--- config.mk ---
export PLATFORM = asap7
export DESIGN_NAME = mips_multicycle_controller
export DESIGN_NICKNAME = d
export VERILOG_FILES = /design/src/rtl/mips_multicycle_controller.sv
export SDC_FILE = /design/constraint.sdc
export NUM_CORES = 1
export LEC_CHECK = 0
export ABC_AREA = 1
export BUFFER_PORTS_ARGS = -buffer_cell BUFx2_ASAP7_75t_R
export CORE_ASPECT_RATIO = 1.4
export CORE_UTILIZATION = 55
export CORNER = TC
export CTS_BUF_LIST = BUFx4_ASAP7_75t_R BUFx8_ASAP7_75t_R BUFx16f_ASAP7_75t_R
export DETAILED_ROUTE_END_ITERATION = 7
export PLACE_DENSITY = 0.8
export SYNTH_ARGS = -nofsm -noshare
export SYNTH_HDL_FRONTEND = slang
export SYNTH_SLANG_ARGS = --single-unit
--- constraint.sdc ---
# times in ps, capacitances in fF
create_clock -name i_clk -period 310 [get_ports i_clk]
set_input_delay 62 -clock i_clk [delete_from_list [all_inputs] [get_ports i_clk]]
set_output_delay 62 -clock i_clk [all_outputs]
set_load 2 [all_outputs]
--- src/rtl/mips_multicycle_controller.sv ---
// Multi-cycle MIPS main controller: registered opcode class, FETCH/DECODE/EXEC/MEM/WB sequencing.
// Strobes are combinational from state/class; FETCH and MEM stall on mem_ready with an optional bus timeout.
module mips_multicycle_controller #(
  parameter bit ENABLE_BYTE = 1'b1,
  parameter int MEM_TIMEOUT = 16,
  parameter int TW          = 5
) (
  input  logic       i_clk,
  input  logic       i_rst,
  input  logic [5:0] i_opcode,
  input  logic       i_mem_ready,
  input  logic       i_zero,
  input  logic       i_neg,
  output logic [2:0] o_state,
  output logic       o_ir_write,
  output logic       o_pc_write,
  output logic [1:0] o_pc_src,
  output logic       o_mem_read,
  output logic       o_mem_write,
  output logic       o_mem_byte,
  output logic       o_reg_write,
  output logic       o_reg_dst_rt,
  output logic       o_mem_to_reg,
  output logic       o_link,
  output logic       o_alu_src_imm,
  output logic       o_imm_zext,
  output logic       o_lui_sel,
  output logic [3:0] o_alu_op,
  output logic       o_instr_done,
  output logic       o_illegal,
  output logic       o_bus_error
);

  typedef enum logic [2:0] {
    S_FETCH  = 3'd0,
    S_DECODE = 3'd1,
    S_EXEC   = 3'd2,
    S_MEM    = 3'd3,
    S_WB     = 3'd4
  } state_t;

  typedef enum logic [2:0] {
    C_NONE, C_R, C_ALUI, C_BR, C_LD, C_ST, C_J, C_ILL
  } cls_t;

  localparam logic [TW-1:0] TO_LIM = TW'(MEM_TIMEOUT);
  localparam bit            TO_EN  = (MEM_TIMEOUT != 0);

  state_t        r_state, w_state_nxt;
  cls_t          r_cls, w_dec_cls;
  logic [5:0]    r_op;
  logic [TW-1:0] r_cnt, w_cnt_nxt;

  logic       w_ir_write, w_pc_write, w_mem_read, w_mem_write, w_mem_byte;
  logic       w_reg_write, w_reg_dst_rt, w_mem_to_reg, w_link;
  logic       w_alu_src_imm, w_imm_zext, w_lui_sel;
  logic       w_instr_done, w_illegal, w_bus_error, w_timeout, w_br_taken;
  logic [1:0] w_pc_src;
  logic [3:0] w_alu_op, w_imm_alu_op;
  logic       w_imm_zext_dec, w_imm_lui_dec;

  always_comb begin
    w_dec_cls = C_ILL;
    case (i_opcode)
      6'b000000: w_dec_cls = C_R;
      6'b001000, 6'b001001, 6'b001010, 6'b001100,
      6'b001101, 6'b001110, 6'b001111: w_dec_cls = C_ALUI;
      6'b000001, 6'b000100, 6'b000101,
      6'b000110, 6'b000111: w_dec_cls = C_BR;
      6'b100011: w_dec_cls = C_LD;
      6'b101011: w_dec_cls = C_ST;
      6'b100000: if (ENABLE_BYTE) w_dec_cls = C_LD;
      6'b101000: if (ENABLE_BYTE) w_dec_cls = C_ST;
      6'b000010, 6'b000011: w_dec_cls = C_J;
      default: w_dec_cls = C_ILL;
    endcase
  end

  // Sub-operation decode runs off the latched opcode, valid from EXEC onward.
  always_comb begin
    w_imm_alu_op   = 4'd0;
    w_imm_zext_dec = 1'b0;
    w_imm_lui_dec  = 1'b0;
    case (r_op)
      6'b001001: w_imm_alu_op = 4'd1;
      6'b001010: w_imm_alu_op = 4'd6;
      6'b001100: begin w_imm_alu_op = 4'd3; w_imm_zext_dec = 1'b1; end
      6'b001101: begin w_imm_alu_op = 4'd4; w_imm_zext_dec = 1'b1; end
      6'b001110: begin w_imm_alu_op = 4'd5; w_imm_zext_dec = 1'b1; end
      6'b001111: begin w_imm_alu_op = 4'd4; w_imm_lui_dec  = 1'b1; end
      default:   w_imm_alu_op = 4'd0;
    endcase
  end

  always_comb begin
    w_br_taken = 1'b0;
    case (r_op)
      6'b000100: w_br_taken = i_zero;
      6'b000101: w_br_taken = !i_zero;
      6'b000110: w_br_taken = i_neg | i_zero;
      6'b000111: w_br_taken = !i_neg & !i_zero;
      6'b000001: w_br_taken = !i_neg;
      default:   w_br_taken = 1'b0;
    endcase
  end

  always_comb begin
    w_state_nxt   = r_state;
    w_ir_write    = 1'b0;
    w_pc_write    = 1'b0;
    w_pc_src      = 2'd0;
    w_mem_read    = 1'b0;
    w_mem_write   = 1'b0;
    w_mem_byte    = 1'b0;
    w_reg_write   = 1'b0;
    w_reg_dst_rt  = 1'b0;
    w_mem_to_reg  = 1'b0;
    w_link        = 1'b0;
    w_alu_src_imm = 1'b0;
    w_imm_zext    = 1'b0;
    w_lui_sel     = 1'b0;
    w_alu_op      = 4'd0;
    w_instr_done  = 1'b0;
    w_illegal     = 1'b0;
    w_bus_error   = 1'b0;
    // A ready arriving on the limit cycle takes priority over the timeout.
    w_timeout     = TO_EN && (r_cnt == TO_LIM) && !i_mem_ready;
    case (r_state)
      S_FETCH: begin
        w_mem_read = 1'b1;
        if (i_mem_ready) begin
          w_ir_write  = 1'b1;
          w_pc_write  = 1'b1;
          w_state_nxt = S_DECODE;
        end else if (w_timeout) begin
          w_bus_error = 1'b1;
        end
      end
      S_DECODE: begin
        case (w_dec_cls)
          C_J: begin
            w_pc_write   = 1'b1;
            w_pc_src     = 2'd2;
            w_instr_done = 1'b1;
            w_reg_write  = i_opcode[0];
            w_link       = i_opcode[0];
            w_state_nxt  = S_FETCH;
          end
          C_ILL: begin
            w_illegal   = 1'b1;
            w_state_nxt = S_FETCH;
          end
          default: w_state_nxt = S_EXEC;
        endcase
      end
      S_EXEC: begin
        case (r_cls)
          C_R: begin
            w_alu_op    = 4'd7;
            w_state_nxt = S_WB;
          end
          C_ALUI: begin
            w_alu_src_imm = 1'b1;
            w_alu_op      = w_imm_alu_op;
            w_imm_zext    = w_imm_zext_dec;
            w_lui_sel     = w_imm_lui_dec;
            w_state_nxt   = S_WB;
          end
          C_LD, C_ST: begin
            w_alu_op      = 4'd1;
            w_alu_src_imm = 1'b1;
            w_state_nxt   = S_MEM;
          end
          C_BR: begin
            w_alu_op     = 4'd2;
            w_pc_write   = w_br_taken;
            w_pc_src     = w_br_taken ? 2'd1 : 2'd0;
            w_instr_done = 1'b1;
            w_state_nxt  = S_FETCH;
          end
          default: w_state_nxt = S_FETCH;
        endcase
      end
      S_MEM: begin
        w_mem_read  = (r_cls == C_LD);
        w_mem_write = (r_cls == C_ST);
        w_mem_byte  = (r_op == 6'b100000) || (r_op == 6'b101000);
        if (i_mem_ready) begin
          if (r_cls == C_LD) begin
            w_state_nxt = S_WB;
          end else begin
            w_instr_done = 1'b1;
            w_state_nxt  = S_FETCH;
          end
        end else if (w_timeout) begin
          w_bus_error = 1'b1;
          w_state_nxt = S_FETCH;
        end
      end
      S_WB: begin
        w_reg_write  = 1'b1;
        w_reg_dst_rt = (r_cls == C_ALUI) || (r_cls == C_LD);
        w_mem_to_reg = (r_cls == C_LD);
        w_instr_done = 1'b1;
        w_state_nxt  = S_FETCH;
      end
      default: w_state_nxt = S_FETCH;
    endcase

    w_cnt_nxt = r_cnt;
    if ((w_state_nxt != r_state) || w_bus_error) begin
      w_cnt_nxt = '0;
    end else if (((r_state == S_FETCH) || (r_state == S_MEM)) && !i_mem_ready) begin
      w_cnt_nxt = r_cnt + TW'(1);
    end
  end

  always_ff @(posedge i_clk or posedge i_rst) begin
    if (i_rst) begin
      r_state <= S_FETCH;
      r_cls   <= C_NONE;
      r_op    <= '0;
      r_cnt   <= '0;
    end else begin
      r_state <= w_state_nxt;
      r_cnt   <= w_cnt_nxt;
      if (r_state == S_DECODE) begin
        r_cls <= w_dec_cls;
        r_op  <= i_opcode;
      end
    end
  end

  assign o_state       = i_rst ? 3'd0 : r_state;
  assign o_ir_write    = w_ir_write & ~i_rst;
  assign o_pc_write    = w_pc_write & ~i_rst;
  assign o_pc_src      = w_pc_src & {2{~i_rst}};
  assign o_mem_read    = w_mem_read & ~i_rst;
  assign o_mem_write   = w_mem_write & ~i_rst;
  assign o_mem_byte    = w_mem_byte & ~i_rst;
  assign o_reg_write   = w_reg_write & ~i_rst;
  assign o_reg_dst_rt  = w_reg_dst_rt & ~i_rst;
  assign o_mem_to_reg  = w_mem_to_reg & ~i_rst;
  assign o_link        = w_link & ~i_rst;
  assign o_alu_src_imm = w_alu_src_imm & ~i_rst;
  assign o_imm_zext    = w_imm_zext & ~i_rst;
  assign o_lui_sel     = w_lui_sel & ~i_rst;
  assign o_alu_op      = w_alu_op & {4{~i_rst}};
  assign o_instr_done  = w_instr_done & ~i_rst;
  assign o_illegal     = w_illegal & ~i_rst;
  assign o_bus_error   = w_bus_error & ~i_rst;

endmodule

==> summary.txt, run 1 <==
Status
  • Status: complete, but fails checks
  • Violations in the final reports: setup timing

Pwr
  • Worst voltage drop across the vdd grid: 8830 uV
  • P per Cell Area: 17900 mW/mm^2
  • Combinational power share: 0.729
  • Share of total power in sequential cells: 0.201
  • Clock power share: 0.070
  • Cell internal pwr: 324 uW
  • Switch Pwr: 270 uW
  • Switching share of power: 0.454
  • Leakage component of the power: 0.0293 uW

Floorplan
  • Total number of placement rows: 28
  • Vertical extent of the die: 9.74 um
  • Core area: 41.2 um^2
  • Die area: 73.3 um^2
  • Die Width: 7.53 um
  • Number of I/O pins: 35
  • Initial core utilization: 0.571

Clocking
  • TritonCTS clock tree: done
  • Skew-Pair Late Insertion Delay: 50 ps
  • Number of buffers added by the clock tree synthesis step: 3
  • Clock transition at the register clock pins on the worst setup and hold paths after CTS: 19 ps
  • Hold buffer count at cts: 0
  • Root Driver: BUFx4_ASAP7_75t_R
  • H-tree lvl count: 1
  • Buffers from clock root to sink, at most: 2
  • Clock Sink Count: 17

Job
  • Number of max-cap violations: 0

Layout
  • Summed area of non-filler cells in the final layout: 33.3 um^2
  • Layout cell share with drive strength beyond 1: 0.444
  • Antenna cells: 0
  • Net count of the finished layout: 298
  • Synthesis-to-layout area growth: 41.2%
  • Sequential cell area in the final layout: 6.44 um^2
  • Post-layout util: 0.807
  • Area of the multi-input gates: 14.9 um^2
  • Filler Cells Inserted: 203

Logic synthesis
  • Mapped Cells: 195
  • Syn. warnings: 1
  • Area leader, netlist: DFFASRHQNx1_ASAP7_75t_R
  • Most used standard cells in the synthesized netlist: 30 x NOR2x1_ASAP7_75t_R, 22 x INVx1_ASAP7_75t_R, 19 x NAND2x1_ASAP7_75t_R, 17 x DFFASRHQNx1_ASAP7_75t_R, 16 x AO21x1_ASAP7_75t_R
  • Dominant cell by count in the synthesized netlist: NOR2x1_ASAP7_75t_R
  • Netlist cell types: 33
  • Seq/Total Area, Yosys: 0.274
  • Area of the mapped netlist: 23.5 um^2
  • Share of synthesized registers carrying an async set or reset: 1.00
  • Area share of the leading cell type in the synthesized netlist: 0.274
  • Top FF cell, synth: DFFASRHQNx1_ASAP7_75t_R
  • Flip-flop and latch count after synthesis: 17
  • Syn_area_per_cell: 0.121 um^2
  • Cells taking the most area after synthesis: DFFASRHQNx1_ASAP7_75t_R 27%, NOR2x1_ASAP7_75t_R 11%, NAND2x1_ASAP7_75t_R 7.1%

STA
  • Normalized max-slew margin: 0.787
  • Max Slew Vio Count: 0
  • Final setup violation count: 15
  • Final worst slack: -24.6 ps
  • Final min period: 335 ps
  • Maximum clock rate: 2990 MHz
  • Unrepaired setup endpoints after global routing: true
  • Slew at the pin with the worst max-slew slack: 68.0 ps
  • Final period utilization: 1.08
  • Worst Clk Skew: 1.90 ps
  • Hold Vio Cnt, Final: 0

Drt
  • Final wirelength: 526 um
  • Starting DRT DRC Count: 17
  • Highest routed metal layer: M5
  • Drt via density: 5.84
  • Wirelength per Cell: 1.54 um
  • Drt pass-1 iters: 2
  • Via Count: 1996
  • M3 Wirelength: 287 um
  • Routed wl M4: 50 um
  • Post-route ant nets: 0
  • Total DRC errors in the routed layout: 0
  • Routed M2 length: 171 um

Critical path
  • Signal arrival time at the worst endpoint: 273 ps
  • Critical setup path kind: flip-flop to output pin
  • Critical Path Fanout Max: 3
  • Endpoint required time on the critical path: 248 ps
  • Startpoint kind of the worst setup timing path: flip-flop
  • Category of the worst setup path capture point: output pin

Place
  • Placement-stage worst setup slack: 3.18 ps
  • Placed standard-cell area: 28.3 um^2
  • Routability-driven placement congestion ratio: 0.489
  • Input/output buffers: 33
  • Placed wire-length estimate: 338 um

GRT
  • GRT Total Usage: 0.0789
  • Largest net degree at the start of global routing: 19
  • Leftover overflow at the end of global routing: 0
  • Number of global-route vias before repair: 1794
  • First-pass GRT wire length: 774 um

Hold path
  • Worst min path class: input pin to flip-flop
flip-flops by register name, summed over array words and instances (netlist names):
register,count
r_op,6
r_cls,3
r_cnt,5
r_state,3
kinds of logic (layout without fill, tap and decap cells):
group / Yosys count / after routing / share of synthesized area
flops: 17 / 17 / 0.274
xor+xnor: 4 / 4 / 0.0272
other cells: 2 / 18 / 0.00372
simple gates: 94 / 94 / 0.422
compound gates: 38 / 38 / 0.168
buf+inv: 40 / 115 / 0.105
metal layers:
layer / vias to the layer above / track usage
M2: 1066 / 0.174
M1: 783 / -
M5: 0 / 0.0276
M6: 0 / 0
M4: 21 / 0.0145
M7: - / 0
M3: 126 / 0.165
worst paths after layout:
| kind | startpoint | cells past startpoint | to | slack (ps) |
|---|---|---|---|---|
| min in group asynchronous | i_rst | 2 | r_op[0] | 36 |
| worst max-delay path | r_state[2] | 7 | o_link | -25 |
| worst max register to register | r_state[1] | 10 | r_cnt[0] | 33 |
| worst min-delay path | i_opcode[2] | 2 | r_op[2] | 35 |
| worst min register to register | r_cls[2] | 2 | r_cls[2] | 78 |
| max in group asynchronous | i_rst | 3 | r_op[5] | 210 |
critical path, stage by stage, from the launching register on:
cell and delay, ps:
DFFASRHQNx1_ASAP7_75t_R 69, NAND2x1_ASAP7_75t_R 29, NOR2x2_ASAP7_75t_R 22, OAI21x1_ASAP7_75t_R 14, NOR2x1_ASAP7_75t_R 22, NAND3x1_ASAP7_75t_R 26, NOR2x1_ASAP7_75t_R 17, BUFx3_ASAP7_75t_R 22
cell usage in the layout (no fill, tap or decap), types with 2 or more instances in the layout:
cell type,instances
AND3x1_ASAP7_75t_R,10
AND5x1_ASAP7_75t_R,2
BUFx6f_ASAP7_75t_R,9
BUFx4_ASAP7_75t_R,4
OR3x1_ASAP7_75t_R,5
NOR2x2_ASAP7_75t_R,6
BUFx3_ASAP7_75t_R,58
OA21x2_ASAP7_75t_R,3
BUFx2_ASAP7_75t_R,15
AND2x2_ASAP7_75t_R,4
NOR3x1_ASAP7_75t_R,8
DFFASRHQNx1_ASAP7_75t_R,17
OAI21x1_ASAP7_75t_R,9
NAND3x1_ASAP7_75t_R,3
TIEHIx1_ASAP7_75t_R,17
AOI21x1_ASAP7_75t_R,8
INVx2_ASAP7_75t_R,8
NOR2x1_ASAP7_75t_R,27
NAND2x1_ASAP7_75t_R,17
INVx1_ASAP7_75t_R,17
NAND2x2_ASAP7_75t_R,5
AO21x1_ASAP7_75t_R,16
XNOR2x2_ASAP7_75t_R,3
INVx4_ASAP7_75t_R,2
power by group through the flow:
stage	Sequential (uW)	Combinational (uW)	Clock (uW)
CTS	118	378	43.0
floorplan	122	267	0
global route	121	448	43.9
detailed placement	124	305	0
finish	119	433	41.8
global placement	124	304	0
cell type report:
cell class	instances	share of cell area
sequential	17	0.194
tie	18	0.0237
inverter	29	0.0469
multi-input combinational	136	0.449
clock buffer	4	0.0123
tap	56	0.0491
timing repair buffer	82	0.225
what timing repair did:
item                                    in CTS  in global routing
endpoints found under the setup margin      18                 19
setup buffers                               24                 15
pin swaps                                   18                 10
resized for setup                           32                 11
through the flow:
stage                     setup TNS, ps  hold slack (ps)  power (uW)  std cells
after CTS                          -194             32.1         538        329
final                              -248             35.4         594        342
after floorplan                       0             69.9         389        211
after global placement                0             77.5         428        301
after global routing               -361             35.2         613        342
after detailed placement              0             78.0         429        301
No activity file was read; power rests on OpenSTA's default activity.
==> inputs of run 2 (changes only) <==
--- a/config.mk
+++ b/config.mk
@@ -6,6 +6,4 @@
 export NUM_CORES = 1
 export LEC_CHECK = 0
-export ABC_AREA = 1
-export BUFFER_PORTS_ARGS = -buffer_cell BUFx2_ASAP7_75t_R
 export CORE_ASPECT_RATIO = 1.4
 export CORE_UTILIZATION = 55
@@ -13,5 +11,6 @@
 export CTS_BUF_LIST = BUFx4_ASAP7_75t_R BUFx8_ASAP7_75t_R BUFx16f_ASAP7_75t_R
 export DETAILED_ROUTE_END_ITERATION = 7
-export PLACE_DENSITY = 0.8
+export DONT_BUFFER_PORTS = 1
+export PLACE_DENSITY = 0.73
 export SYNTH_ARGS = -nofsm -noshare
 export SYNTH_HDL_FRONTEND = slang
==> constraint.sdc (replaced) <==
# times in ps, capacitances in fF
create_clock -name i_clk -period 310 [get_ports i_clk]
set_input_delay 15.5 -clock i_clk [delete_from_list [all_inputs] [get_ports i_clk]]
set_output_delay 15.5 -clock i_clk [all_outputs]
set_load 2 [all_outputs]
==> summary.txt, run 2 <==
Logic synthesis
  • Mapped Cells: 175 (-10%)
  • Seq/Total Area, Yosys: 0.306 (+0.0324)
  • Cells taking the most area after synthesis: DFFASRHQNx1_ASAP7_75t_R 31%, AND3x1_ASAP7_75t_R 7.9%, OA21x2_ASAP7_75t_R 6.8%
  • Most used standard cells in the synthesized netlist: 19 x AND3x1_ASAP7_75t_R, 17 x DFFASRHQNx1_ASAP7_75t_R, 17 x INVx1_ASAP7_75t_R, 15 x NAND2x1_ASAP7_75t_R, 14 x OA21x2_ASAP7_75t_R
  • Netlist cell types: 34 (+3.0%)
  • Area leader, netlist: DFFASRHQNx1_ASAP7_75t_R
  • Share of synthesized registers carrying an async set or reset: 1.00 (unchanged)
  • Area of the mapped netlist: 21.1 um^2 (-11%)
  • Area share of the leading cell type in the synthesized netlist: 0.306 (+0.0324)
  • Dominant cell by count in the synthesized netlist: AND3x1_ASAP7_75t_R
  • Share of the synthesized area in compound gates (AO/OA/AOI/OAI): 0.211 (+0.0427)
  • Flip-flop and latch count after synthesis: 17 (unchanged)
  • Xor-xnor portion of the synthesized cell area: 0.0457 (+0.0185)
  • Post-synthesis simple-gate area fraction: 0.332 (-0.0899)
  • Syn. warnings: 1 (unchanged)
  • Main combinational cell family by area after synthesis: simple AND/OR/NAND/NOR gates
  • Adder and majority gate portion of the synthesized area: 0 (unchanged)
  • Top FF cell, synth: DFFASRHQNx1_ASAP7_75t_R
  • Syn_area_per_cell: 0.120 um^2 (-0.37%)

Drt
  • Starting DRT DRC Count: 27 (+10)
  • Via Count: 1692 (-15%)
  • Final wirelength: 452 um (-14%)
  • Drt via density: 6.46 (+11%)
  • Wirelength per Cell: 1.73 um (+12%)
  • Drt pass-1 iters: 3 (+1)
  • Post-route ant nets: 0 (unchanged)
  • Total DRC errors in the routed layout: 0 (unchanged)

STA
  • Final min period: 297 ps (-37.3 ps)
  • Slew at the pin with the worst max-slew slack: 83.6 ps (+15.6 ps)
  • Maximum clock rate: 3360 MHz (+13%)
  • Max Slew Vio Count: 0 (unchanged)
  • Final setup violation count: 0 (-15)
  • Worst Clk Skew: 2.36 ps (+0.458 ps)
  • Hold Vio Cnt, Final: 0 (unchanged)
  • Normalized max-slew margin: 0.739 (-0.0488)
  • Setup TNS: 0 ps (+248 ps)
  • Final period utilization: 0.959 (-0.120)
  • Unrepaired setup endpoints after global routing: false

Layout
  • Max reg flops: 6 (unchanged)
  • Commonest non-fill, non-tap cell in the layout: AND3x1_ASAP7_75t_R
  • Summed area of non-filler cells in the final layout: 24.8 um^2 (-25%)
  • Regs by FF count: r_op x6, r_cnt x5
  • Sequential cell area in the final layout: 6.44 um^2 (unchanged)
  • Top library cells by usage in the layout, fill and taps aside: 19 x AND3x1_ASAP7_75t_R, 17 x INVx1_ASAP7_75t_R, 17 x DFFASRHQNx1_ASAP7_75t_R, 17 x TIEHIx1_ASAP7_75t_R, 15 x NAND2x1_ASAP7_75t_R
  • Synthesis-to-layout area growth: 17.8%
  • Number of cells in the finished layout apart from fillers: 262 (-23%)
  • Net count of the finished layout: 222 (-26%)
  • Layout cell share with drive strength beyond 1: 0.381 (-0.0631)
  • Filler Cells Inserted: 204 (+0.49%)
  • Area of the multi-input gates: 12.4 um^2 (-17%)
  • Largest register by flop count: r_op
  • Antenna cells: 0 (unchanged)

Place
  • Placed Instances: 235 (-22%)
  • Input/output buffers: 0 (-100%)
  • Routability-driven placement congestion ratio: 0.554 (+13%)
  • Placed standard-cell area: 22.5 um^2 (-21%)
  • Placed wire-length estimate: 350 um (+3.6%)

Status
  • Status: completed

Critical path
  • Startpoint kind of the worst setup timing path: flip-flop
  • Flop2flop setup slack: 27 ps (-6 ps)
  • Category of the worst setup path capture point: output pin
  • Signal arrival time at the worst endpoint: 282 ps (+9 ps)
  • Critical Path Fanout Max: 7 (+4)
  • Critical setup path kind: flip-flop to output pin
  • Endpoint required time on the critical path: 295 ps (+46 ps)

Floorplan
  • Core area: 36.4 um^2 (-12%)
  • Initial core utilization: 0.579 (+0.00745)
  • Die area: 67.4 um^2 (-8.2%)
  • Total number of placement rows: 26 (-7.1%)
  • Vertical extent of the die: 9.32 um (-4.3%)
  • Number of I/O pins: 35 (unchanged)
  • Die Width: 7.23 um (-4.0%)

GRT
  • Number of global-route vias before repair: 1602 (-11%)
  • First-pass GRT wire length: 707 um (-8.7%)
  • Largest net degree at the start of global routing: 18 (-1)
  • Leftover overflow at the end of global routing: 0 (unchanged)
  • GRT Total Usage: 0.0818 (+0.00287)

Pwr
  • P per Cell Area: 12500 mW/mm^2 (-30%)
  • Worst voltage drop across the vdd grid: 3930 uV (-55%)
  • Leakage component of the power: 0.0192 uW (-35%)

Clocking
  • Clock transition at the register clock pins on the worst setup and hold paths after CTS: 19 ps (about the same)
  • Root Driver: BUFx4_ASAP7_75t_R
  • Skew-Pair Late Insertion Delay: 50 ps (about the same)
  • TritonCTS clock tree: done
  • Buffers from clock root to sink, at most: 2 (unchanged)
  • Cts repair resizes: 0 (-100%)
  • Number of buffers added by the clock tree synthesis step: 3 (unchanged)
  • H-tree lvl count: 1 (unchanged)
  • Clock Sink Count: 17 (unchanged)

Job
  • Number of max-cap violations: 0 (unchanged)

Hold path
  • Worst min path class: input pin to flip-flop
[run 2: where the power goes]
group | total (uW) | switching, uW | internal (uW)
combinational | 156 | 71.8 | 83.9
clock | 43.1 | 19.9 | 23.2
sequential | 111 | 27.4 | 83.2
[run 2: kinds of logic after synthesis]
group | after synthesis
other | 2
buffers and inverters | 33
XOR/XNOR | 6
flip-flops | 17
AND/OR/NAND/NOR | 77
AO/OA/AOI/OAI | 40
[run 2: cell type report]
type / count / area share
inverter: 22 / 0.0441
tap: 52 / 0.0611
multi-input combinational: 123 / 0.500
tie: 18 / 0.0317
clock buffer: 4 / 0.0165
sequential: 17 / 0.260
timing repair buffer: 26 / 0.0870
[run 2: critical path, stage by stage (launching register included)]
cell and delay [ps]:
DFFASRHQNx1_ASAP7_75t_R 84, INVx1_ASAP7_75t_R 35, OA21x2_ASAP7_75t_R 28, AO21x1_ASAP7_75t_R 17
AND4x2_ASAP7_75t_R 42, OR3x2_ASAP7_75t_R 23
[run 2: repair_timing]
item / CTS / global route
setup buffers: 6 / 5
endpoints found under the hold margin: 29 / 0
endpoints found under the setup margin: 4 / 2
hold buffers: 12 / 0
[run 2: layer usage]
metal | global-route usage | routed length (um) | vias to the layer above
M1 | - | - | 651
M2 | 0.147 | 136 | 918
M3 | 0.184 | 246 | 104
M4 | 0.0374 | 53 | 19
M5 | 0.0262 | 16 | 0
M6 | 0 | 0 | 0
M7 | 0 | 0 | -
[run 2: final timing paths]
path,depth (start not counted),from,endpoint
min in group asynchronous,3,i_rst,r_cnt[4]
min reg2reg,2,r_cnt[2],r_cnt[2]
min,3,i_opcode[4],r_state[1]
max,5,r_op[2],o_pc_write
max reg2reg,7,r_state[1],r_cnt[2]
max in group asynchronous,3,i_rst,r_state[0]
[run 2: stage by stage]
step | total power, uW | worst slack [ps] | hold slack, ps | util
2_1_floorplan | 240 | 69.9 | 26.2 | -
3_3_place_gp | 243 | 49.7 | 19.5 | 0.618
3_5_place_dp | 246 | 46.7 | 20.5 | 0.618
4_1_cts | 301 | 3.86 | 0.0812 | 0.669
5_1_grt | 319 | 3.49 | 0.636 | 0.681
6_report | 309 | 12.7 | 0.340 | 0.681
==> inputs of run 3 (changes only) <==
Settings changed: GPL_TIMING_DRIVEN from default to 0.
==> summary.txt, run 3 (synthesized netlist as in run 2, its figures left out) <==
Critical path
  • Destination of the worst register-to-register timing path: r_cnt[2]
  • Endpoint required time on the critical path: 295 ps (about the same)
  • Category of the worst setup path capture point: output pin
  • Flop2flop setup slack: 43 ps (+16 ps)
  • CP startpoint: r_state[1]
  • Signal arrival time at the worst endpoint: 286 ps (+4 ps)
  • Worst setup path endpoint: o_pc_write
  • Critical setup path kind: flip-flop to output pin
  • R2R Path Start: r_cls[1]
  • Critical Path Fanout Max: 9 (+2)
  • Startpoint kind of the worst setup timing path: flip-flop
  • Worst Reg-to-Reg Cells: 6 (-1)

Clocking
  • Clock transition at the register clock pins on the worst setup and hold paths after CTS: 19 ps (about the same)
  • Skew-Pair Late Insertion Delay: 50 ps (about the same)
  • TritonCTS clock tree: done
  • Buffers from clock root to sink, at most: 2 (unchanged)
  • Root Driver: BUFx4_ASAP7_75t_R
  • H-tree lvl count: 1 (unchanged)
  • Number of buffers added by the clock tree synthesis step: 3 (unchanged)
  • Clock Sink Count: 17 (unchanged)

Place
  • Placed wire-length estimate: 352 um (+0.34%)
  • Routability-driven placement congestion ratio: 0.560 (+1.1%)
  • Placed Instances: 243 (+3.4%)
  • Placed standard-cell area: 23.3 um^2 (+3.4%)
  • Input/output buffers: 0 (unchanged)
  • Placement-stage worst setup slack: 52.1 ps (+5.33 ps)

GRT
  • Leftover overflow at the end of global routing: 0 (unchanged)
  • First-pass GRT wire length: 681 um (-3.7%)
  • Number of global-route vias before repair: 1554 (-3.0%)
  • GRT Total Usage: 0.0789 (-0.00291)
  • Largest net degree at the start of global routing: 23 (+5)

Hold path
  • Worst min path class: input pin to flip-flop
  • Critical hold path startpoint: i_opcode[4]

Floorplan
  • Core area: 36.4 um^2 (unchanged)
  • Die area: 67.4 um^2 (unchanged)
  • Initial core utilization: 0.579 (unchanged)
  • Number of I/O pins: 35 (unchanged)
  • Total number of placement rows: 26 (unchanged)
  • Die Width: 7.23 um (unchanged)
  • Vertical extent of the die: 9.32 um (unchanged)

STA
  • Normalized max-slew margin: 0.721 (-0.0176)
  • Unrepaired setup endpoints after global routing: false
  • Maximum clock rate: 3310 MHz (-1.5%)
  • Final period utilization: 0.973 (+0.0141)
  • Final min period: 302 ps (+4.38 ps)
  • Setup TNS: 0 ps (unchanged)
  • Final setup violation count: 0 (unchanged)
  • Final worst slack: 8.32 ps (-4.38 ps)
  • Slew at the pin with the worst max-slew slack: 89.3 ps (+5.63 ps)
  • Max Slew Vio Count: 0 (unchanged)
  • Worst Clk Skew: 2.02 ps (-0.345 ps)
  • Hold Vio Cnt, Final: 0 (unchanged)

Drt
  • Starting DRT DRC Count: 21 (-22%)
  • M3 Wirelength: 231 um (-6.1%)
  • Via Count: 1695 (+0.18%)
  • Drt via density: 6.49 (+0.56%)
  • Final wirelength: 431 um (-4.6%)
  • Post-route ant nets: 0 (unchanged)
  • Routed wl M4: 53 um (unchanged)
  • Total DRC errors in the routed layout: 0 (unchanged)
  • Wirelength per Cell: 1.65 um (-4.3%)
  • Routed M2 length: 127 um (-6.6%)
  • Drt pass-1 iters: 4 (+1)

Layout
  • Max reg flops: 6 (unchanged)
  • Synthesis-to-layout area growth: 17.6%
  • Summed area of non-filler cells in the final layout: 24.8 um^2 (-0.18%)
  • Largest register by flop count: r_op
  • Regs by FF count: r_op x6, r_cnt x5
  • Area of the multi-input gates: 12.4 um^2 (+0.12%)
  • Sequential cell area in the final layout: 6.44 um^2 (unchanged)
  • Filler Cells Inserted: 211 (+3.4%)
  • Top library cells by usage in the layout, fill and taps aside: 18 x AND3x1_ASAP7_75t_R, 17 x INVx1_ASAP7_75t_R, 17 x DFFASRHQNx1_ASAP7_75t_R, 17 x TIEHIx1_ASAP7_75t_R, 16 x BUFx2_ASAP7_75t_R
  • Net count of the finished layout: 221 (-0.45%)
  • Commonest non-fill, non-tap cell in the layout: AND3x1_ASAP7_75t_R
  • Post-layout util: 0.680 (-0.00120)
  • Number of cells in the finished layout apart from fillers: 261 (-0.38%)
  • Layout cell share with drive strength beyond 1: 0.383 (+0.00182)
  • Antenna cells: 0 (unchanged)

Pwr
  • P per Cell Area: 12300 mW/mm^2 (-1.1%)
  • Worst voltage drop across the vdd grid: 3870 uV (-1.5%)
  • Leakage component of the power: 0.0193 uW (+0.56%)

Job
  • Number of max-cap violations: 0 (unchanged)

Status
  • Status: completed
[run 3: stage by stage]
stage	hold slack, ps	total power [uW]
final	0.790	305
after global routing	0.713	315
after CTS	0.395	302
after global placement	27.0	252
after floorplan	26.2	240
after detailed placement	27.0	255
[run 3: worst min path at each step]
stage,endpoint,slack [ps],cells past startpoint
6_report,r_cls[2],0.8,2
5_1_grt,r_cls[2],0.7,2
4_1_cts,r_op[1],0.4,4
3_5_place_dp,r_op[4],27,1
3_3_place_gp,r_op[4],27,1
2_1_floorplan,r_op[4],26,1
[run 3: critical path, stage by stage (launching register included)]
cell	delay (ps)
DFFASRHQNx1_ASAP7_75t_R	62
BUFx6f_ASAP7_75t_R	26
INVx1_ASAP7_75t_R	17
AND3x1_ASAP7_75t_R	30
AND3x1_ASAP7_75t_R	32
AND4x2_ASAP7_75t_R	43
OR3x2_ASAP7_75t_R	23
[run 3: cell type report]
cell class	count	share of cell area
multi-input cells	123	0.501
flip-flops and latches	17	0.260
well taps	52	0.0612
inverters	22	0.0442
repair buffers	14	0.0430
plain buffers	11	0.0418
tie cells	18	0.0318
clock buffers	4	0.0165
[run 3: timing repair]
item | in CTS | in global routing
endpoints found under the setup margin | 0 | 1
hold buffers | 11 | 0
gates resized for setup | 0 | 1
hold endpoints to repair | 27 | 0
setup buffers | 0 | 3
[run 3: layer usage]
metal  track usage  part of all wire  up-vias
M1               -                 -      649
M2           0.140              0.29      918
M3           0.178              0.54      105
M4          0.0355              0.12       23
M5          0.0268             0.044        0
M6               0                 0        0
M7               0                 0        -
[run 3: report_power, final]
group | leakage (uW) | internal [uW] | switching [uW]
logic | 0.0159 | 81.3 | 79.9
registers | 0.00293 | 83.2 | 17.9
clock network | 0.000477 | 23.2 | 20.0
